The PDK used here is IHP SG13G2 with a modified .lib file: the timing, capacitance and power values were changed, while the .lef, .gds and wire RC files are unchanged. All results below are for the modified .lib, and differ from what the original PDK gives.

==> src/rtl/fp32_pkg.sv <==
// +----------------------------------------------------------------------+
// | fp32_pkg : shared binary32 constants, field layout and helpers       |
// | rev 1.0                                                              |
// +----------------------------------------------------------------------+
`default_nettype none

package fp32_pkg;

  localparam int FP32_EXP_W  = 8;
  localparam int FP32_FRAC_W = 23;
  localparam int FP32_BIAS   = 127;

  localparam logic [31:0] FP32_QNAN    = 32'h7FC00000;
  localparam logic [31:0] FP32_POS_INF = 32'h7F800000;

  typedef struct packed {
    logic                   sign;
    logic [FP32_EXP_W-1:0]  exp;
    logic [FP32_FRAC_W-1:0] frac;
  } fp32_t;

  function automatic logic [31:0] fp32_signed_inf(input logic s);
    return FP32_POS_INF | {s, 31'b0};
  endfunction

endpackage

`default_nettype wire

==> src/rtl/fp32_lzc.sv <==
// +----------------------------------------------------------------------+
// | fp32_lzc : 24-bit leading-zero counter (all-zero input returns 24)   |
// | rev 1.0                                                              |
// +----------------------------------------------------------------------+
`default_nettype none

module fp32_lzc (
  input  logic [23:0] val_i,
  output logic [4:0]  lz_o
);

  // Scan upward so the highest set bit is the last assignment to win.
  always_comb begin
    lz_o = 5'd24;
    for (int i = 0; i < 24; i++) begin
      if (val_i[i]) lz_o = 5'(23 - i);
    end
  end

endmodule

`default_nettype wire

==> src/rtl/fp32_adder.sv <==
// +----------------------------------------------------------------------+
// | fp32_adder : binary32 adder, truncating, one output register stage   |
// | rev 1.0                                                              |
// +----------------------------------------------------------------------+
`default_nettype none

module fp32_adder
  import fp32_pkg::*;
(
  input  logic        clk,
  input  logic        rst,
  input  logic        in_valid,
  input  logic [31:0] a,
  input  logic [31:0] b,
  output logic        out_valid,
  output logic [31:0] out
);

  localparam logic signed [9:0] EXP_MAX = 10'(2 * FP32_BIAS + 1);

  fp32_t a_s, b_s;
  logic  a_nan, b_nan, a_inf, b_inf, a_zero, b_zero, a_big;
  logic [23:0] ma, mb, m_big, m_small, m_shift, diff_m;
  logic [22:0] norm_m, mant_r;
  logic [7:0]  e_big, e_small, e_diff;
  logic [24:0] sum;
  logic [4:0]  lz;
  logic        s_big, s_r;
  logic signed [9:0] exp_r;
  logic [31:0] res_d, out_q;
  logic        out_valid_q;

  assign a_s    = a;
  assign b_s    = b;
  assign a_nan  = (a_s.exp == 8'hFF) && (a_s.frac != '0);
  assign b_nan  = (b_s.exp == 8'hFF) && (b_s.frac != '0);
  assign a_inf  = (a_s.exp == 8'hFF) && (a_s.frac == '0);
  assign b_inf  = (b_s.exp == 8'hFF) && (b_s.frac == '0);
  assign a_zero = (a_s.exp == 8'h00);
  assign b_zero = (b_s.exp == 8'h00);

  assign ma = {1'b1, a_s.frac};
  assign mb = {1'b1, b_s.frac};

  // Mantissa tie-break keeps the result bit-exact under operand swap.
  assign a_big   = (a_s.exp > b_s.exp) || ((a_s.exp == b_s.exp) && (ma >= mb));
  assign m_big   = a_big ? ma : mb;
  assign m_small = a_big ? mb : ma;
  assign e_big   = a_big ? a_s.exp : b_s.exp;
  assign e_small = a_big ? b_s.exp : a_s.exp;
  assign s_big   = a_big ? a_s.sign : b_s.sign;
  assign e_diff  = e_big - e_small;
  assign m_shift = (e_diff >= 8'd24) ? 24'd0 : (m_small >> e_diff);

  assign sum    = {1'b0, m_big} + {1'b0, m_shift};
  assign diff_m = m_big - m_shift;

  fp32_lzc u_lzc (
    .val_i (diff_m),
    .lz_o  (lz)
  );

  assign norm_m = 23'(diff_m << lz);

  always_comb begin
    res_d  = '0;
    s_r    = 1'b0;
    exp_r  = '0;
    mant_r = '0;
    if (a_nan || b_nan) begin
      res_d = FP32_QNAN;
    end else if (a_inf && b_inf && (a_s.sign != b_s.sign)) begin
      res_d = FP32_QNAN;
    end else if (a_inf) begin
      res_d = a;
    end else if (b_inf) begin
      res_d = b;
    end else if (a_zero && b_zero) begin
      res_d = {a_s.sign & b_s.sign, 31'b0};
    end else if (a_zero) begin
      res_d = b;
    end else if (b_zero) begin
      res_d = a;
    end else if (a_s.sign == b_s.sign) begin
      s_r = a_s.sign;
      if (sum[24]) begin
        mant_r = sum[23:1];
        exp_r  = $signed({2'b00, e_big}) + 10'sd1;
      end else begin
        mant_r = sum[22:0];
        exp_r  = $signed({2'b00, e_big});
      end
      res_d = (exp_r >= EXP_MAX) ? fp32_signed_inf(s_r) : {s_r, exp_r[7:0], mant_r};
    end else if (diff_m == '0) begin
      res_d = '0;
    end else begin
      s_r    = s_big;
      mant_r = norm_m;
      exp_r  = $signed({2'b00, e_big}) - $signed({5'b00000, lz});
      if (exp_r <= 10'sd0) res_d = {s_r, 31'b0};
      else                 res_d = {s_r, exp_r[7:0], mant_r};
    end
  end

  always_ff @(posedge clk or posedge rst) begin
    if (rst) begin
      out_q       <= '0;
      out_valid_q <= 1'b0;
    end else begin
      out_valid_q <= in_valid;
      if (in_valid) out_q <= res_d;
    end
  end

  assign out       = out_q;
  assign out_valid = out_valid_q;

endmodule

`default_nettype wire

==> config.mk <==
export PLATFORM = ihp-sg13g2
export DESIGN_NAME = fp32_adder
export DESIGN_NICKNAME = d
export VERILOG_FILES = /design/src/rtl/fp32_pkg.sv /design/src/rtl/fp32_lzc.sv /design/src/rtl/fp32_adder.sv
export SDC_FILE = /design/constraint.sdc
export NUM_CORES = 1
export LEC_CHECK = 0
export CAP_MARGIN = 20
export CORE_MARGIN = 22
export CORE_UTILIZATION = 35
export CTS_BUF_LIST = sg13g2_buf_16
export DETAILED_ROUTE_END_ITERATION = 6
export DONT_BUFFER_PORTS = 1
export LIB_FILES = /design/modified/sg13g2_stdcell_typ_1p20V_25C.lib
export PLACE_DENSITY = 0.57
export RECOVER_POWER = 50
export SYNTH_ARGS = -nofsm -noshare
export SYNTH_HDL_FRONTEND = slang
export SYNTH_SLANG_ARGS = --single-unit
==> constraint.sdc <==
create_clock -name clk -period 6 [get_ports clk]
set_input_delay 0.3 -clock clk [delete_from_list [all_inputs] [get_ports clk]]
set_output_delay 0.3 -clock clk [all_outputs]
set_load 0.01 [all_outputs]
==> ihp-sg13g2_excerpts/config.mk <==
# Excerpt of ihp-sg13g2/config.mk
# A value set with ?= is a default, which the design's own settings replace.
export DONT_USE_CELLS += \
sg13g2_lgcp_1 \
sg13g2_sighold \
sg13g2_slgcp_1 \
sg13g2_dfrbp_2
export IO_PLACER_V ?= Metal2
export IO_PLACER_H ?= Metal3
export MIN_ROUTING_LAYER    ?= Metal2
export MAX_ROUTING_LAYER    ?= Metal5
==> ihp-sg13g2_excerpts/tech.lef <==
# Excerpt of ihp-sg13g2/lef/sg13g2_tech.lef
LAYER Metal1
  TYPE ROUTING ;
  DIRECTION HORIZONTAL ;
  PITCH 0.42 ;
  WIDTH 0.16 ;
END Metal1
LAYER Metal2
  TYPE ROUTING ;
  DIRECTION VERTICAL ;
  PITCH 0.48 ;
  WIDTH 0.20 ;
END Metal2
LAYER Metal3
  TYPE ROUTING ;
  DIRECTION HORIZONTAL ;
  PITCH 0.42 ;
  WIDTH 0.20 ;
END Metal3
LAYER Metal4
  TYPE ROUTING ;
  DIRECTION VERTICAL ;
  PITCH 0.48 ;
  WIDTH 0.20 ;
END Metal4
LAYER Metal5
  TYPE ROUTING ;
  DIRECTION HORIZONTAL ;
  PITCH 0.42 ;
  WIDTH 0.20 ;
END Metal5
# Excerpt of ihp-sg13g2/lef/sg13g2_stdcell.lef
SITE CoreSite
  CLASS CORE ;
  SIZE 0.48 BY 3.78 ;
END CoreSite
==> ihp-sg13g2_excerpts/setRC.tcl <==
# Excerpt of ihp-sg13g2/setRC.tcl
# Resistance in kohm and capacitance in pF, per um of wire. Final timing uses extracted values instead.
set_layer_rc -layer Metal2 -resistance 2.53519E-03 -capacitance 1.69121E-04
set_layer_rc -layer Metal3 -resistance 1.54329E-03 -capacitance 1.82832E-04
set_layer_rc -layer Metal4 -resistance 6.31424E-04 -capacitance 1.66454E-04
set_layer_rc -layer Metal5 -resistance 6.84051E-04 -capacitance 8.57431E-05
set_wire_rc -signal -resistance 2.07259E-03 -capacitance 1.73072E-04
set_wire_rc -clock -resistance 2.48603E-03 -capacitance 1.44812E-04
==> ihp-sg13g2_excerpts/modified/cells.lib <==
/* modified .lib: these are not the original PDK's values */
/* An excerpt, not the whole library; the values are the modified ones that the flow read. Cells:
   for some kinds of gate, the type with the most instances after synthesis (run 1). It also covers
   part of the worst setup path after layout (run 1). Delay tables are given for some arcs of that
   path, cut to the rows and columns near its slews and loads. Where several tables fit an arc's
   edges, the slowest sets its delay; tables that set no delay on this path are left out. Further
   tables are examples, with their first few index points only. Everything else is left out. */
/* /design/modified/sg13g2_stdcell_typ_1p20V_25C.lib (modified) */
library (sg13g2_stdcell_typ_1p20V_25C) {
  delay_model : table_lookup;
  capacitive_load_unit (1,pf);
  leakage_power_unit : "1pW";
  time_unit : "1ns";
  voltage_unit : "1V";
  nom_voltage : 1.2;
  power_lut_template (POWER_7x7ds1) {
    variable_1 : input_transition_time;
    variable_2 : total_output_net_capacitance;
  }
  lu_table_template (TIMING_DELAY_7x7ds1) {
    variable_1 : input_net_transition;
    variable_2 : total_output_net_capacitance;
  }
  power_lut_template (passive_POWER_7x1ds1) {
    variable_1 : input_transition_time;
  }
  cell (sg13g2_a21oi_1) {
    area : 9.072;
    cell_leakage_power : 122.49;
    pin (Y) {
      direction : "output";
      function : "!((A1*A2)+B1)";
      max_capacitance : 0.3;
      timing () {
        related_pin : "B1";
        timing_sense : negative_unate;
        timing_type : combinational;
        when : "(A1 * !A2)";
        cell_fall (TIMING_DELAY_7x7ds1) {
          index_1 ("0.0186, 0.0966");
          index_2 ("0.001, 0.0234, 0.039");
          values ( \
            "0.0175863, 0.0587389, 0.0861732", \
            "0.0347983, 0.0952132, 0.125043" \
          );
        }
      }
    }
    pin (A1) {
      direction : "input";
      capacitance : 0.00265225;
      rise_capacitance : 0.00262761;
      fall_capacitance : 0.00267689;
    }
    pin (A2) {
      direction : "input";
      capacitance : 0.00268355;
      rise_capacitance : 0.00272432;
      fall_capacitance : 0.00264278;
    }
    pin (B1) {
      direction : "input";
      capacitance : 0.0025329;
      rise_capacitance : 0.00259494;
      fall_capacitance : 0.00247086;
    }
  }
  cell (sg13g2_and2_1) {
    area : 9.072;
    cell_leakage_power : 105.96;
    pin (X) {
      direction : "output";
      function : "(A*B)";
      max_capacitance : 0.3;
    }
    pin (A) {
      direction : "input";
      capacitance : 0.00266969;
      rise_capacitance : 0.00267159;
      fall_capacitance : 0.00266778;
    }
    pin (B) {
      direction : "input";
      capacitance : 0.00266293;
      rise_capacitance : 0.00271897;
      fall_capacitance : 0.00260688;
    }
  }
  cell (sg13g2_and3_1) {
    area : 12.7008;
    pin (X) {
      direction : "output";
      function : "(A*B*C)";
      max_capacitance : 0.3;
      timing () {
        related_pin : "B";
        timing_sense : positive_unate;
        timing_type : combinational;
        cell_fall (TIMING_DELAY_7x7ds1) {
          index_1 ("0.0186, 0.0966");
          index_2 ("0.001, 0.0234");
          values ( \
            "0.0656577, 0.1233", \
            "0.102498, 0.161188" \
          );
        }
      }
    }
    pin (A) {
      direction : "input";
      capacitance : 0.00266251;
      rise_capacitance : 0.00265503;
      fall_capacitance : 0.00266997;
    }
    pin (B) {
      direction : "input";
      capacitance : 0.00264013;
      rise_capacitance : 0.00268436;
      fall_capacitance : 0.0025959;
    }
    pin (C) {
      direction : "input";
      capacitance : 0.0026486;
      rise_capacitance : 0.00270544;
      fall_capacitance : 0.00259177;
    }
  }
  cell (sg13g2_buf_1) {
    area : 7.2576;
    cell_leakage_power : 99.2853;
    pin (X) {
      direction : "output";
      function : "A";
      max_capacitance : 0.3;
    }
    pin (A) {
      direction : "input";
      capacitance : 0.00208232;
      rise_capacitance : 0.00210931;
      fall_capacitance : 0.00205533;
    }
  }
  cell (sg13g2_buf_2) {
    area : 9.072;
    pin (X) {
      direction : "output";
      function : "A";
      max_capacitance : 0.6;
      timing () {
        related_pin : "A";
        timing_sense : positive_unate;
        timing_type : combinational;
        cell_rise (TIMING_DELAY_7x7ds1) {
          index_1 ("0.0186, 0.0966, 0.174");
          index_2 ("0.001, 0.0468");
          values ( \
            "0.0762529, 0.171635", \
            "0.127171, 0.224023", \
            "0.160117, 0.258983" \
          );
        }
      }
    }
    pin (A) {
      direction : "input";
      capacitance : 0.00240972;
      rise_capacitance : 0.00244996;
      fall_capacitance : 0.00236948;
    }
  }
  cell (sg13g2_dfrbpq_1) {
    area : 48.9888;
    cell_leakage_power : 556.462;
    pin (Q) {
      direction : "output";
      function : "IQ";
      max_capacitance : 0.3;
      timing () {
        related_pin : "CLK";
        timing_sense : non_unate;
        timing_type : rising_edge;
        cell_rise (TIMING_DELAY_7x7ds1) {
          index_1 ("0.0186, 0.0966, 0.174");
          index_2 ("0.001, 0.0234");
          values ( \
            "0.209458, 0.296885", \
            "0.259803, 0.348001", \
            "0.2942, 0.382235" \
          );
        }
      }
    }
    pin (CLK) {
      direction : "input";
      capacitance : 0.00249271;
      rise_capacitance : 0.00267242;
      fall_capacitance : 0.00228306;
      internal_power () {
        rise_power (passive_POWER_7x1ds1) {
          index_1 ("0.0186, 0.0966, 0.174");
          values ( \
            "0.00706995, 0.00682272, 0.00683962" \
          );
        }
      }
    }
    pin (D) {
      direction : "input";
      capacitance : 0.00127766;
      rise_capacitance : 0.00126858;
      fall_capacitance : 0.00128675;
    }
    pin (RESET_B) {
      direction : "input";
      capacitance : 0.00457799;
      rise_capacitance : 0.00458693;
      fall_capacitance : 0.00457054;
    }
    ff (IQ,IQN) {
      clear : "RESET_B'";
      clocked_on : "CLK";
      next_state : "D";
    }
  }
  cell (sg13g2_inv_1) {
    area : 5.4432;
    cell_leakage_power : 72.4537;
    pin (Y) {
      direction : "output";
      function : "!(A)";
      max_capacitance : 0.3;
      timing () {
        related_pin : "A";
        timing_sense : negative_unate;
        timing_type : combinational;
        cell_rise (TIMING_DELAY_7x7ds1) {
          index_1 ("0.0186, 0.0966, 0.174");
          index_2 ("0.001, 0.0234");
          values ( \
            "0.0166574, 0.0687665", \
            "0.0322651, 0.103177", \
            "0.040062, 0.130434" \
          );
        }
      }
    }
    pin (A) {
      direction : "input";
      capacitance : 0.00332624;
      rise_capacitance : 0.00338627;
      fall_capacitance : 0.00326622;
    }
  }
  cell (sg13g2_mux2_1) {
    area : 18.144;
    cell_leakage_power : 206.925;
    pin (X) {
      direction : "output";
      function : "(!S*A0)+(S*A1)";
      max_capacitance : 0.3;
      timing () {
        related_pin : "S";
        timing_sense : negative_unate;
        timing_type : combinational;
        when : "(A0 * !A1)";
        cell_fall (TIMING_DELAY_7x7ds1) {
          index_1 ("0.0186, 0.0966");
          index_2 ("0.001, 0.0234, 0.039");
          values ( \
            "0.196822, 0.290651, 0.341952", \
            "0.244229, 0.337956, 0.389429" \
          );
        }
      }
      internal_power () {
        related_pin : "S";
        rise_power (POWER_7x7ds1) {
          index_1 ("0.0186, 0.0966, 0.174");
          index_2 ("0.001, 0.0234");
          values ( \
            "0.00825986, 0.00860621", \
            "0.00817674, 0.00850552", \
            "0.00814835, 0.0084127" \
          );
        }
      }
    }
    pin (A0) {
      direction : "input";
      capacitance : 0.00269713;
      rise_capacitance : 0.00273832;
      fall_capacitance : 0.00265594;
    }
    pin (A1) {
      direction : "input";
      capacitance : 0.00279807;
      rise_capacitance : 0.00283909;
      fall_capacitance : 0.00275705;
    }
    pin (S) {
      direction : "input";
      capacitance : 0.0048988;
      rise_capacitance : 0.00494369;
      fall_capacitance : 0.00485391;
    }
  }
  cell (sg13g2_nand2_1) {
    area : 7.2576;
    cell_leakage_power : 56.0595;
    pin (Y) {
      direction : "output";
      function : "!(A*B)";
      max_capacitance : 0.3;
      timing () {
        related_pin : "A";
        timing_sense : negative_unate;
        timing_type : combinational;
        cell_fall (TIMING_DELAY_7x7ds1) {
          index_1 ("0.0186, 0.0966");
          index_2 ("0.001, 0.0234, 0.039");
          values ( \
            "0.0247224, 0.101796, 0.154064", \
            "0.0434036, 0.135791, 0.188745" \
          );
        }
      }
    }
    pin (A) {
      direction : "input";
      capacitance : 0.00337654;
      rise_capacitance : 0.00342534;
      fall_capacitance : 0.00332774;
    }
    pin (B) {
      direction : "input";
      capacitance : 0.0034844;
      rise_capacitance : 0.00362236;
      fall_capacitance : 0.00334643;
    }
  }
  cell (sg13g2_nor2_1) {
    area : 7.2576;
    cell_leakage_power : 99.5082;
    pin (Y) {
      direction : "output";
      function : "!(A+B)";
      max_capacitance : 0.3;
    }
    pin (A) {
      direction : "input";
      capacitance : 0.00279743;
      rise_capacitance : 0.00277121;
      fall_capacitance : 0.00282365;
    }
    pin (B) {
      direction : "input";
      capacitance : 0.00268554;
      rise_capacitance : 0.00275335;
      fall_capacitance : 0.00261771;
    }
  }
  cell (sg13g2_nor2b_2) {
    area : 12.7008;
    pin (Y) {
      direction : "output";
      function : "!(A+!B_N)";
      max_capacitance : 0.6;
      timing () {
        related_pin : "B_N";
        timing_sense : positive_unate;
        timing_type : combinational;
        cell_rise (TIMING_DELAY_7x7ds1) {
          index_1 ("0.0186, 0.0966, 0.174, 0.3294, 0.6408");
          index_2 ("0.001, 0.0468");
          values ( \
            "0.10291, 0.280316", \
            "0.152725, 0.330286", \
            "0.185797, 0.364397", \
            "0.234354, 0.415049", \
            "0.30154, 0.488131" \
          );
        }
      }
    }
    pin (A) {
      direction : "input";
      capacitance : 0.00521792;
      rise_capacitance : 0.00536174;
      fall_capacitance : 0.0050741;
    }
    pin (B_N) {
      direction : "input";
      capacitance : 0.00246603;
      rise_capacitance : 0.00250702;
      fall_capacitance : 0.00242505;
    }
  }
  cell (sg13g2_o21ai_1) {
    area : 9.072;
    cell_leakage_power : 103.845;
    pin (Y) {
      direction : "output";
      function : "!((A1+A2)*B1)";
      max_capacitance : 0.3;
      timing () {
        related_pin : "B1";
        timing_sense : negative_unate;
        timing_type : combinational;
        when : "(!A1 * A2)";
        cell_fall (TIMING_DELAY_7x7ds1) {
          index_1 ("0.0186, 0.0966");
          index_2 ("0.001, 0.0234");
          values ( \
            "0.024426, 0.100337", \
            "0.041055, 0.131924" \
          );
        }
      }
      internal_power () {
        related_pin : "B1";
        rise_power (POWER_7x7ds1) {
          index_1 ("0.0186, 0.0966, 0.174");
          index_2 ("0.001, 0.0234, 0.039");
          values ( \
            "0.0009839, 0.00128227, 0.00127784", \
            "0.000894797, 0.00114514, 0.00116778", \
            "0.000980941, 0.0010611, 0.00114032" \
          );
        }
      }
    }
    pin (A1) {
      direction : "input";
      capacitance : 0.00424815;
      rise_capacitance : 0.00436487;
      fall_capacitance : 0.00413144;
    }
    pin (A2) {
      direction : "input";
      capacitance : 0.00420916;
      rise_capacitance : 0.0044447;
      fall_capacitance : 0.00397361;
    }
    pin (B1) {
      direction : "input";
      capacitance : 0.00404413;
      rise_capacitance : 0.00415752;
      fall_capacitance : 0.00393075;
    }
  }
  cell (sg13g2_or2_1) {
    area : 9.072;
    cell_leakage_power : 88.4691;
    pin (X) {
      direction : "output";
      function : "(A+B)";
      max_capacitance : 0.3;
    }
    pin (A) {
      direction : "input";
      capacitance : 0.00237;
      rise_capacitance : 0.00236093;
      fall_capacitance : 0.00237906;
    }
    pin (B) {
      direction : "input";
      capacitance : 0.00220524;
      rise_capacitance : 0.002255;
      fall_capacitance : 0.00215546;
    }
  }
  cell (sg13g2_or4_1) {
    area : 14.5152;
    pin (X) {
      direction : "output";
      function : "(A+B+C+D)";
      max_capacitance : 0.3;
      timing () {
        related_pin : "B";
        timing_sense : positive_unate;
        timing_type : combinational;
        cell_rise (TIMING_DELAY_7x7ds1) {
          index_1 ("0.0186, 0.0966, 0.174");
          index_2 ("0.001, 0.0234");
          values ( \
            "0.0888036, 0.179598", \
            "0.143805, 0.235071", \
            "0.181492, 0.274342" \
          );
        }
      }
    }
    pin (A) {
      direction : "input";
      capacitance : 0.00248434;
      rise_capacitance : 0.00249698;
      fall_capacitance : 0.00247169;
    }
    pin (B) {
      direction : "input";
      capacitance : 0.00239726;
      rise_capacitance : 0.00243096;
      fall_capacitance : 0.00236358;
    }
    pin (C) {
      direction : "input";
      capacitance : 0.00236581;
      rise_capacitance : 0.00241476;
      fall_capacitance : 0.00231688;
    }
    pin (D) {
      direction : "input";
      capacitance : 0.002287;
      rise_capacitance : 0.00238711;
      fall_capacitance : 0.00218689;
    }
  }
  cell (sg13g2_xnor2_1) {
    area : 14.5152;
    cell_leakage_power : 148.023;
    pin (Y) {
      direction : "output";
      function : "!(A^B)";
      max_capacitance : 0.3;
    }
    pin (A) {
      direction : "input";
      capacitance : 0.00618397;
      rise_capacitance : 0.00622048;
      fall_capacitance : 0.00614746;
    }
    pin (B) {
      direction : "input";
      capacitance : 0.00559714;
      rise_capacitance : 0.00562057;
      fall_capacitance : 0.00557371;
    }
  }
  cell (sg13g2_xor2_1) {
    area : 14.5152;
    pin (X) {
      direction : "output";
      function : "(A^B)";
      max_capacitance : 0.3;
      timing () {
        related_pin : "A";
        timing_sense : positive_unate;
        timing_type : combinational;
        when : "!B";
        cell_fall (TIMING_DELAY_7x7ds1) {
          index_1 ("0.0186, 0.0966");
          index_2 ("0.001, 0.0234");
          values ( \
            "0.11746, 0.199915", \
            "0.15622, 0.240033" \
          );
        }
      }
    }
    pin (A) {
      direction : "input";
      capacitance : 0.0063198;
      rise_capacitance : 0.00639502;
      fall_capacitance : 0.00624457;
    }
    pin (B) {
      direction : "input";
      capacitance : 0.00564917;
      rise_capacitance : 0.00573845;
      fall_capacitance : 0.0055599;
    }
  }
}
The following results are with the modified .lib, not the original.
Use of the excerpt's cells after synthesis (run 1) --
Instances and area:
- nand2_1 | count 218, area of all instances 1582.2 um^2
- o21ai_1 | count 202, area of all instances 1832.5 um^2
- nor2_1 | count 198, area of all instances 1437.0 um^2
- buf_1 | count 193, area of all instances 1400.7 um^2
- a21oi_1 | count 174, area of all instances 1578.5 um^2
- mux2_1 | count 116, area of all instances 2104.7 um^2
- buf_2 | count 90, area of all instances 816.5 um^2
- xnor2_1 | count 71, area of all instances 1030.6 um^2
- and2_1 | count 70, area of all instances 635.0 um^2
- inv_1 | count 59, area of all instances 321.1 um^2
- dfrbpq_1 | count 33, area of all instances 1616.6 um^2
- xor2_1 | count 25, area of all instances 362.9 um^2
- or2_1 | count 24, area of all instances 217.7 um^2
- or4_1 | count 23, area of all instances 333.8 um^2
- and3_1 | count 20, area of all instances 254.0 um^2
- nor2b_2 | count 2, area of all instances 25.4 um^2
- types not in the excerpt (22) | count 709, area of all instances 9341.5 um^2
- all cells | count 2227, area of all instances 24890.9 um^2

Cell delays on the worst setup path of the routed design (run 1) --
With extracted wires. A load is pins plus wire; the timer also models wire resistance, so a delay can differ from the table's value at that load.
Start of the path: path kind input-to-reg, input arrival 0.3000 ns
Arcs:
- xor2_1 | arc A to X, transitions fall to fall, input wire delay 0.0035 ns, slew at the input 0.0071 ns, fanout 2, output load 0.0107 pF, cell delay 0.1472 ns, output arrival 0.4507 ns
- nor4_2 | arc B to Y, transitions fall to rise, input wire delay 0.0001 ns, slew at the input 0.1031 ns, fanout 2, output load 0.0075 pF, cell delay 0.2259 ns, output arrival 0.6767 ns
- nor2b_2 | arc B_N to Y, transitions rise to rise, input wire delay 0.0001 ns, slew at the input 0.1687 ns, fanout 2, output load 0.0096 pF, cell delay 0.2170 ns, output arrival 0.8938 ns
- buf_2 | arc A to X, transitions rise to rise, input wire delay 0.0001 ns, slew at the input 0.1021 ns, fanout 3, output load 0.0119 pF, cell delay 0.1526 ns, output arrival 1.0465 ns
- nand2_1 | arc A to Y, transitions rise to fall, input wire delay 0.0001 ns, slew at the input 0.0516 ns, fanout 2, output load 0.0071 pF, cell delay 0.0552 ns, output arrival 1.1018 ns
- nor2_1 | arc A to Y, transitions fall to rise, input wire delay 0.0000 ns, slew at the input 0.0603 ns, fanout 2, output load 0.0105 pF, cell delay 0.1466 ns, output arrival 1.2485 ns
- buf_2 | arc A to X, transitions rise to rise, input wire delay 0.0001 ns, slew at the input 0.1443 ns, fanout 6, output load 0.0288 pF, cell delay 0.2066 ns, output arrival 1.4552 ns
- buf_1 | arc A to X, transitions rise to rise, input wire delay 0.0006 ns, slew at the input 0.0960 ns, fanout 5, output load 0.0265 pF, cell delay 0.2144 ns, output arrival 1.6701 ns
- or4_1 | arc B to X, transitions rise to rise, input wire delay 0.0003 ns, slew at the input 0.1555 ns, fanout 1, output load 0.0051 pF, cell delay 0.1895 ns, output arrival 1.8599 ns
- o21ai_1 | arc B1 to Y, transitions rise to fall, input wire delay 0.0000 ns, slew at the input 0.0481 ns, fanout 3, output load 0.0186 pF, cell delay 0.0946 ns, output arrival 1.9545 ns
- a21oi_1 | arc A2 to Y, transitions fall to rise, input wire delay 0.0004 ns, slew at the input 0.1048 ns, fanout 3, output load 0.0416 pF, cell delay 0.2588 ns, output arrival 2.2137 ns
- mux2_1 | arc A1 to X, transitions rise to rise, input wire delay 0.0008 ns, slew at the input 0.2842 ns, fanout 2, output load 0.0122 pF, cell delay 0.2724 ns, output arrival 2.4868 ns
- (+9 left out)
- and3_1 | arc B to X, transitions fall to fall, input wire delay 0.0002 ns, slew at the input 0.0794 ns, fanout 2, output load 0.0102 pF, cell delay 0.1184 ns, output arrival 3.8424 ns
- nor4_2 | arc A to Y, transitions fall to rise, input wire delay 0.0001 ns, slew at the input 0.0435 ns, fanout 2, output load 0.0130 pF, cell delay 0.2510 ns, output arrival 4.0935 ns
- nor2b_2 | arc B_N to Y, transitions rise to rise, input wire delay 0.0002 ns, slew at the input 0.2200 ns, fanout 2, output load 0.0063 pF, cell delay 0.2210 ns, output arrival 4.3147 ns
- a21oi_1 | arc B1 to Y, transitions rise to fall, input wire delay 0.0000 ns, slew at the input 0.0758 ns, fanout 1, output load 0.0080 pF, cell delay 0.0475 ns, output arrival 4.3623 ns
- a221oi_1 | arc B2 to Y, transitions fall to rise, input wire delay 0.0001 ns, slew at the input 0.0569 ns, fanout 2, output load 0.0148 pF, cell delay 0.1936 ns, output arrival 4.5560 ns
- buf_8 | arc A to X, transitions rise to rise, input wire delay 0.0002 ns, slew at the input 0.1921 ns, fanout 8, output load 0.0446 pF, cell delay 0.1908 ns, output arrival 4.7470 ns
- mux2_1 | arc S to X, transitions rise to fall, input wire delay 0.0003 ns, slew at the input 0.0564 ns, fanout 2, output load 0.0108 pF, cell delay 0.2606 ns, output arrival 5.0078 ns
- mux2_1 | arc A0 to X, transitions fall to fall, input wire delay 0.0002 ns, slew at the input 0.0906 ns, fanout 2, output load 0.0089 pF, cell delay 0.2170 ns, output arrival 5.2250 ns
- mux2_1 | arc A1 to X, transitions fall to fall, input wire delay 0.0001 ns, slew at the input 0.0727 ns, fanout 3, output load 0.0102 pF, cell delay 0.2127 ns, output arrival 5.4378 ns
- mux2_1 | arc A0 to X, transitions fall to fall, input wire delay 0.0001 ns, slew at the input 0.0778 ns, fanout 1, output load 0.0048 pF, cell delay 0.1902 ns, output arrival 5.6280 ns
- a221oi_1 | arc A1 to Y, transitions fall to rise, input wire delay 0.0000 ns, slew at the input 0.0587 ns, fanout 1, output load 0.0177 pF, cell delay 0.2145 ns, output arrival 5.8425 ns
- o21ai_1 | arc A1 to Y, transitions rise to fall, input wire delay 0.0004 ns, slew at the input 0.2199 ns, fanout 1, output load 0.0018 pF, cell delay 0.0807 ns, output arrival 5.9237 ns
End of the path: data arrival time 5.9237 ns, required time 6.0690 ns, slack 0.1453 ns

The following results are with the modified .lib, not the original.
==> flow_summary.yaml, run 1 <==
outcome:
  status: "finished clean"
detailed_routing:
  routed_wl_mm: 91.0
  num_vias: 18300
  drt-vias-per-instance: 7.66
  routedWlPerCell_um: 38.2
  drtPass1Iterations: 5
  drt_iter0_drc: 2005
  drtAntennaViolNets: 0
  drc: 0
critical_path:
  crit_path_end_kind: "flop"
  cp_common_cell: "mux2_1"
  reg2regPathDepth: 3
  required_ns: 6.07
  slowest_stage: "mux2_1"
  crit_type: "primary input to flop"
  worstSetupStartpointType: "primary input"
  path_max_fanout: 11
  slowest_delay_ns: 0.27
  arrival_ns: 5.92
die:
  start_util: 0.353
  coreArea_mm2: 0.0705
  rows: 70
  ios: 100
  die-area_mm2: 0.0965
  die_h_um: 311
  tapCellCount: 0
  die_w_um: 311
cells_and_area:
  syn_to_final_growth_pct: 5.48
  drive_above_1_share: 0.0671
  diodes: 0
  stdcell_count: 2384
  design_area_mm2: 0.0263
  fin_nets: 2446
place:
  placed_cells: 2299
  place.gp.congestion: 0.579
  io_buffers: 0
  hpwl_mm: 76.6
  placed_cell_area_mm2: 0.0249
clock_network:
  cts_buffer_depth: 2
  h-tree-depth: 3
  cts_inserted_buffers: 9
  clk_latency_ns: 0.22
  path_clk_slew_ns: 0.03
  cts_tree: "built"
  holdBufCountCts: 0
  clock_sinks: 33
  cts_root_buffer: "buf_16"
yosys:
  ys_types: 38
  syn-cell-area_mm2: 0.0249
  syn_nets: 2294
  ys_seq_area_frac: 0.0649
  yosys_warnings: 1
  ys_seq_elements: 33
  syn_area_per_cell_um2: 11.2
  synth_cells: 2227
grt:
  grt_pass1_wl_mm: 129
  grt_use_total: 0.117
  antenna_found_initial: 0
  grt_max_degree: 13
  grt_overflow: 0
  grt_pass1_vias: 16400
sta:
  rsz0062_at_grt: "yes"
  fin_crit_ns: 5.85
  tightest_slew_ns: 1.05
  finalSetupViolCount: 0
  fmax_mhz: 171
  hold_viol: 0
  clock_skew_ns: 0
  timing.setup.tns_ns: 0
  slew_headroom: 0.580
  fin_hold_ws_ns: 0.111
  drv_slew: 0
  period_share: 0.976
  drv_fanout: 0
pwr:
  p_clk_frac: 0.120
  p_per_area_mw_per_mm2: 93.9
  leakagePower_nw: 2500
  seq_power_share: 0.125
  switching_power_mw: 1.34
  ir_drop_mv: 5.21
  finalPower_mw: 2.47
  switching_share: 0.543
  power_frac_comb: 0.755
  internal_power_mw: 1.12
flow_run:
  max_cap_viol_count: 0
hold_path:
  hp-class: "primary input to flop"
  hold_depth: 0
==> cell families (layout without fill, tap and decap cells) <==
| kind of cell | Yosys count | after routing | synth area share |
|---|---|---|---|
| and+or+nand+nor | 914 | 914 | 0.328 |
| xor gates and xnor gates | 96 | 96 | 0.0560 |
| DFF | 33 | 33 | 0.0649 |
| buffers and inverters | 411 | 568 | 0.153 |
| muxes | 147 | 147 | 0.131 |
| AOI/OAI and AO/OA | 626 | 626 | 0.267 |
==> critical path, delay by kind of cell <==
family          cells  cell delay [ns]
simple gates       10             1.61
compound gates     10             1.56
xor+xnor            1             0.15
buf+inv             7             1.16
mux                 5             1.15
==> final cells by class <==
type                       count  area [um^2]
timing repair buffer         493         4310
clock inverter                 7         38.1
inverter                      59          321
clock buffer                   9          408
sequential                    33         1620
multi-input combinational   1783        19600
fill                        4794        44200
==> state kept, by name, indices dropped and copies added, names as in the netlist <==
signal     cells
out           32
out_valid      1
==> per-layer routing <==
layer,vias up,GRT usage,wire (um)
Metal5,-,0.000985,584
Metal4,54,0.0200,11500
Metal3,1391,0.196,42200
Metal2,8615,0.258,36800
Metal1,8212,-,-
==> cells in the mapped netlist <==
master / instances / share of area
a22oi_1: 71 / 0.031
xnor2_1: 71 / 0.041
nor2_2: 3 / 0.0013
nand2_1: 218 / 0.064
dfrbpq_1: 33 / 0.065
and2_1: 70 / 0.026
nand2b_1: 64 / 0.023
and4_1: 11 / 0.0064
a21oi_1: 174 / 0.063
nor3_1: 74 / 0.027
buf_1: 193 / 0.056
nor2b_2: 2 / 0.0010
nor4_1: 36 / 0.016
a221oi_1: 96 / 0.056
nand2_2: 1 / 0.00044
nor2_1: 198 / 0.058
a21oi_2: 5 / 0.0029
buf_16: 1 / 0.0018
nand3_1: 70 / 0.026
a21o_1: 78 / 0.040
buf_8: 26 / 0.025
and3_1: 20 / 0.010
nor4_2: 9 / 0.0079
or3_1: 10 / 0.0051
nor2b_1: 25 / 0.0091
nor3_2: 3 / 0.0020
or2_1: 24 / 0.0087
xor2_1: 25 / 0.015
buf_2: 90 / 0.033
mux2_1: 116 / 0.085
nand3b_1: 14 / 0.0071
o21ai_1: 202 / 0.074
buf_4: 42 / 0.024
mux2_2: 1 / 0.00080
inv_1: 59 / 0.013
mux4_1: 30 / 0.046
nand4_1: 39 / 0.017
or4_1: 23 / 0.013
==> power groups by stage <==
stage | clock network [mW] | registers (mW) | logic, mW
after floorplan | 0 | 0.273 | 1.23
after global placement | 0 | 0.316 | 1.69
after detailed placement | 0 | 0.317 | 1.71
after CTS | 0.295 | 0.315 | 1.73
after global routing | 0.306 | 0.320 | 1.99
final | 0.296 | 0.307 | 1.86
==> cell usage in the layout (no fill, tap or decap), types with 2 or more instances in the layout <==
cell and n:
nor2_1 195, nor3_2 7, mux2_2 6, and2_1 69, a21o_1 77, nand4_1 39, nor3_1 70, nor4_1 36
xor2_1 25, mux2_1 111, buf_1 389, buf_8 34, mux4_1 30, nand2_1 217, dfrbpq_1 33, nand3_1 70
a22oi_1 71, inv_1 66, nand2b_1 63, xnor2_1 71, nor2b_2 5, nor2b_1 22, nand2_2 2, buf_16 10
a221oi_1 96, a21oi_2 8, o21ai_1 202, buf_2 66, a21oi_1 171, or2_1 23, buf_4 3, or4_1 23
and4_1 11, nand3b_1 14, nor2_2 6, or3_1 10, nor4_2 9, and3_1 20
==> path summary, 6_finish.rpt <==
kind / start / to / slack, ns
max: a[28] / out[14] / 0.15
min: in_valid / out_valid / 0.11
max reg2reg: out[22] / out[22] / 4.98
min reg2reg: out[30] / out[30] / 0.40
max in group asynchronous: rst / out[13] / 4.58
min in group asynchronous: rst / out[30] / 0.32
==> metrics by stage <==
stage,setup WS [ns],utilization
global route,-0.124,0.373
CTS,0.135,0.360
floorplan,0.0216,-
finish,0.145,0.373
global placement,-0.156,0.354
detailed placement,-0.0867,0.354
==> what timing repair did <==
action / CTS / global route
gates resized for setup: 0 / 74
setup endpoints to repair: 0 / 31
setup buffers: 0 / 70
Note: power is estimated with default switching activity, not from simulation.
==> run 2: changes to the inputs <==
CORE_MARGIN = unset   (was 22)
CTS_BUF_LIST = sg13g2_buf_4   (was sg13g2_buf_16)
The following results are with the modified .lib, not the original.
==> run 2 against run 1 <==
Against the previous run: cell count shrank 3.8%; total power shrank 9.2%; setup slack worse by 0.083 ns; global-route usage rose by 0.59 points; register-to-register slack gained 0.05 ns; clock power fell by 58%; critical path depth rose by 3; critical path type unchanged.
==> flow_summary.yaml, run 2 (same netlist as run 1, synthesis figures left out) <==
sta:
  period_share: 0.990
  fin_crit_ns: 5.94
  drv_fanout: 0
  rsz0062_at_grt: "yes"
  timing.final.ws_setup_ns: 0.0625
  finalSetupViolCount: 0
  drv_slew: 0
  clock_skew_ns: 0
  hold_viol: 0
  fmax_mhz: 168
  slew_headroom: 0.599
  tightest_slew_ns: 1.01
  fin_hold_ws_ns: 0.0938
critical_path:
  arrival_ns: 6.10
  rr_endpoint: "out[7]"
  slowest_delay_ns: 0.34
  path_max_fanout: 11
  required_ns: 6.17
  worstSetupStartpointType: "primary input"
  r2r_setup_slack_ns: 5.03
  slowest_stage: "or4_1"
  crit_path_end_kind: "flop"
  crit_type: "primary input to flop"
  rr_startpoint: "out[7]"
  reg2regPathDepth: 4
hold_path:
  hp-class: "primary input to flop"
  hold_depth: 2
  hold_end: "out[14]"
  hold_path_startpoint: "b[14]"
place:
  place.gp.congestion: 0.595
  hpwl_mm: 74.2
  io_buffers: 0
  pre_cts_slack_ns: -0.322
grt:
  groute.layer.metal3.usage: 0.208
  grt_pass1_vias: 16200
  antenna_found_initial: 0
  grt_use_metal2: 0.274
  use_metal4: 0.0160
  grt_max_degree: 13
  grt_overflow: 0
  busiest_layer: "Metal2"
  grt_use_total: 0.123
  grt_pass1_wl_mm: 126
cells_and_area:
  final_common_cell: "buf_1"
  syn_to_final_growth_pct: 1.38
  drive_above_1_share: 0.0593
  largest_register_ffs: 32
  seqCellArea_mm2: 0.00162
  multi_input_area_mm2: 0.0196
  diodes: 0
  num-fill-cells: 4847
  mostFrequentLayoutCells: "319 x buf_1, 216 x nand2_1, 202 x o21ai_1"
  fin_nets: 2355
detailed_routing:
  drtAntennaViolNets: 0
  routedWlPerCell_um: 39.1
  num_vias: 18000
  drt-vias-per-instance: 7.84
  drt_iter0_drc: 1974
  routed_wl_mm: 89.6
  drc: 0
  drtPass1Iterations: 7
die:
  rows: 70
  die_w_um: 302
  coreArea_mm2: 0.0705
  die-area_mm2: 0.0910
  die_h_um: 302
  tapCellCount: 0
  ios: 100
  start_util: 0.353
clock_network:
  cts_root_buffer: "buf_4"
  cts_tree: "built"
  clock_sinks: 33
  cts_inserted_buffers: 9
  clk_latency_ns: 0.32
  cts_buffer_depth: 2
  h-tree-depth: 3
  path_clk_slew_ns: 0.07
flow_run:
  max_cap_viol_count: 0
outcome:
  status: "finished clean"
pwr:
  leakagePower_nw: 2540
  finalPower_mw: 2.24
  p_per_area_mw_per_mm2: 88.7
  ir_drop_mv: 3.32
-- run 2: how the worst max path moves through the flow --
stage / from / end / slack (ns)
after floorplan: b[27] / out[12] / 0.02
after global placement: b[29] / out[14] / -0.26
after detailed placement: b[29] / out[14] / -0.32
after CTS: b[29] / out[14] / 0.01
after global routing: a[28] / out[7] / -0.17
final: a[28] / out[27] / 0.06
-- run 2: repair_timing --
item,in CTS,in global routing
setup endpoints to repair,0,31
setup buffers,0,78
resized for setup,0,49
hold endpoints to repair,1,0
hold buffers,1,0
-- run 2: per-layer routing --
layer	vias up	routed length, um
Metal2	8529	36700
Metal5	-	528
Metal4	70	11000
Metal1	8021	-
Metal3	1355	41400
-- run 2: where the power goes --
| group | switching, mW | internal, mW | total, mW |
|---|---|---|---|
| clock network | 0.0698 | 0.0528 | 0.125 |
| registers | 0.0665 | 0.241 | 0.308 |
| logic | 1.16 | 0.646 | 1.81 |
-- run 2: critical path, delay by kind of cell --
family / cells / cell delay, ns
simple gates: 17 / 2.95
compound gates: 7 / 0.93
xor+xnor: 3 / 0.53
buf+inv: 9 / 1.40
-- run 2: cell type report --
cell class / instances / area share
Clock buffer: 9 / 0.00518
Multi-Input combinational cell: 1783 / 0.775
Timing Repair Buffer: 402 / 0.141
Sequential cell: 33 / 0.0641
Inverter: 59 / 0.0127
Clock inverter: 7 / 0.00151
-- run 2: per-stage QoR --
stage          instances  area [um^2]  setup TNS, ns  utilization
2_1_floorplan       2227        24900              0            -
3_3_place_gp        2198        24100          -5.12        0.342
3_5_place_dp        2198        24100          -6.54        0.342
4_1_cts             2215        24300              0        0.345
5_1_grt             2293        25200          -2.57        0.358
6_report            2293        25200              0        0.358
==> run 3: changes to the inputs <==
ABC_AREA = 1   (was unset)
SLEW_MARGIN = 20   (was unset)
The following results are with the modified .lib, not the original.
==> run 3 against run 2 <==
Against the previous run: sequential share of layout area increased by 3.2 points; highest routed layer unchanged; synthesized area fell by 33%; die area decreased by 29%; largest power group unchanged; utilization increased by 0.10 points; cell count down 20%; total power down 32%; non-clock buffer count fell by 223; maximum frequency up 5.0%; flip-flop and latch count is the same; critical path depth grew 47.
==> flow_summary.yaml, run 3 <==
yosys:
  synth_top_cell_area_share: 0.225
  ys_seq_elements: 33
  synth_cells: 1783
  synth_ff_type: "dfrbpq_1"
  syn-cell-area_mm2: 0.0167
  syn_nets: 1850
  ys_seq_area_frac: 0.0967
  synth_top_area_cell: "nand2_1"
  yosys_warnings: 1
  syn_area_per_cell_um2: 9.38
  synth.top_cells.by_count: "518 x nand2_1, 248 x inv_1, 235 x o21ai_1"
  synth.area.top_cells: "nand2_1 22%, o21ai_1 13%, dfrbpq_1 9.7%"
  synth.most_common_cell: "nand2_1"
  ys_types: 33
cells_and_area:
  stdcell_count: 1845
  drive_above_1_share: 0.0889
  final_common_cell: "nand2_1"
  fin_nets: 1907
  mostFrequentLayoutCells: "509 x nand2_1, 255 x inv_1, 235 x o21ai_1"
  largest_register_ffs: 32
  syn_to_final_growth_pct: 0.825
  diodes: 0
place:
  io_buffers: 0
  hpwl_mm: 44.6
  place.gp.congestion: 0.556
  placed_cells: 1803
hold_path:
  hold_end: "out[31]"
  hp-class: "primary input to flop"
  hold_depth: 1
  hold_path_startpoint: "in_valid"
detailed_routing:
  routed_wl_mm: 51.4
  routedWlPerCell_um: 27.9
  drt_iter0_drc: 911
  drt-vias-per-instance: 6.44
  drtAntennaViolNets: 0
  drtPass1Iterations: 5
  drc: 0
  num_vias: 11900
sta:
  period_share: 0.942
  timing.setup.tns_ns: 0
  drv_slew: 0
  hold_viol: 0
  clock_skew_ns: 0
  fmax_mhz: 177
  fin_crit_ns: 5.65
  drv_fanout: 0
  slew_headroom: 0.778
  finalSetupViolCount: 0
  tightest_slew_ns: 0.556
clock_network:
  cts_inserted_buffers: 9
  clk_latency_ns: 0.32
  cts_tree: "built"
  cts_root_buffer: "buf_4"
  clock_sinks: 33
  h-tree-depth: 3
  cts_buffer_depth: 2
  path_clk_slew_ns: 0.06
grt:
  grt_max_degree: 9
  grt_pass1_wl_mm: 74.8
  grt_use_total: 0.101
  grt_pass1_vias: 10900
  antenna_found_initial: 0
  grt_overflow: 0
critical_path:
  path_buf_inv: 12
  rr_endpoint: "out[25]"
  crit_type: "primary input to flop"
  r2r_setup_slack_ns: 5.37
  required_ns: 6.17
  cp.depth: 83
  worstSetupStartpointType: "primary input"
  rr_startpoint: "out[25]"
  arrival_ns: 5.83
  path_max_fanout: 8
  slowest_stage: "nor4_2"
  cp_common_cell: "nand2_2"
  reg2regPathDepth: 2
  slowest_delay_ns: 0.18
  cpLargestDelayFamily: "simple AND/OR/NAND/NOR gates"
  crit_path_end_kind: "flop"
outcome:
  status: "finished clean"
die:
  ios: 100
  coreArea_mm2: 0.0470
  tapCellCount: 0
  die_h_um: 254
  rows: 57
  die_w_um: 254
  start_util: 0.356
  die-area_mm2: 0.0643
flow_run:
  max_cap_viol_count: 0
pwr:
  leakagePower_nw: 1660
  p_per_area_mw_per_mm2: 91.0
  ir_drop_mv: 2.93
## run 3: cell count changes in the layout (fill, tap and decap cells not counted), moves of 76 or more
cell	previous run	this run
mux2_1	115	3
buf_1	319	148
nand2_2	3	83
nor2_1	193	38
inv_1	66	255
nand2_1	216	509
a221oi_1	96	3
nand3_1	70	146
## run 3: layout make-up
type | instances | area [um^2]
inverters | 266 | 1500
clock inverters | 7 | 38.1
multi-input cells | 1351 | 12000
flip-flops and latches | 33 | 1620
repair buffers | 179 | 1590
clock buffers | 9 | 131
fillers | 3330 | 30100
## run 3: how the worst max path moves through the flow
stage / start / to / slack, ns
after floorplan: a[23] / out[10] / 0.69
after global placement: a[3] / out[10] / -0.02
after detailed placement: a[3] / out[10] / -0.57
after CTS: a[3] / out[11] / 0.05
after global routing: b[11] / out[22] / -0.06
final: b[10] / out[22] / 0.35
## run 3: what timing repair did
item / in CTS / in global routing
gates resized for setup: 4 / 28
pin swaps: 0 / 14
hold endpoints to repair: 1 / 0
setup buffers: 0 / 27
hold buffers: 1 / 0
setup endpoints to repair: 16 / 28
## run 3: per-layer routing
| metal | GRT usage | vias up | wire [um] |
|---|---|---|---|
| Metal1 | - | 5832 | - |
| Metal2 | 0.234 | 5479 | 23600 |
| Metal3 | 0.169 | 546 | 23500 |
| Metal4 | 0.00579 | 30 | 3990 |
| Metal5 | 0.00182 | - | 348 |
## run 3: power breakdown
part           internal, mW  switching (mW)  total (mW)
combinational         0.288           0.826        1.11
sequential            0.243          0.0560       0.299
clock                0.0527          0.0669       0.121
## run 3: logic make-up after synthesis
| family | after synthesis | synth area share |
|---|---|---|
| xor+xnor | 37 | 0.0321 |
| compound gates | 420 | 0.239 |
| mux | 3 | 0.00326 |
| flops | 33 | 0.0967 |
| simple gates | 891 | 0.440 |
| buf+inv | 399 | 0.189 |
## run 3: through the flow
| step | cell area (um^2) | setup WS, ns | hold WS [ns] | utilization | total power [mW] |
|---|---|---|---|---|---|
| floorplan | 16700 | 0.689 | 0.343 | - | 1.08 |
| global placement | 16300 | -0.0203 | 0.345 | 0.346 | 1.36 |
| detailed placement | 16300 | -0.574 | 0.345 | 0.347 | 1.36 |
| CTS | 16500 | 0.0516 | 0.0273 | 0.351 | 1.49 |
| global route | 16900 | -0.0639 | 0.000924 | 0.359 | 1.67 |
| finish | 16900 | 0.346 | 0.0403 | 0.359 | 1.53 |
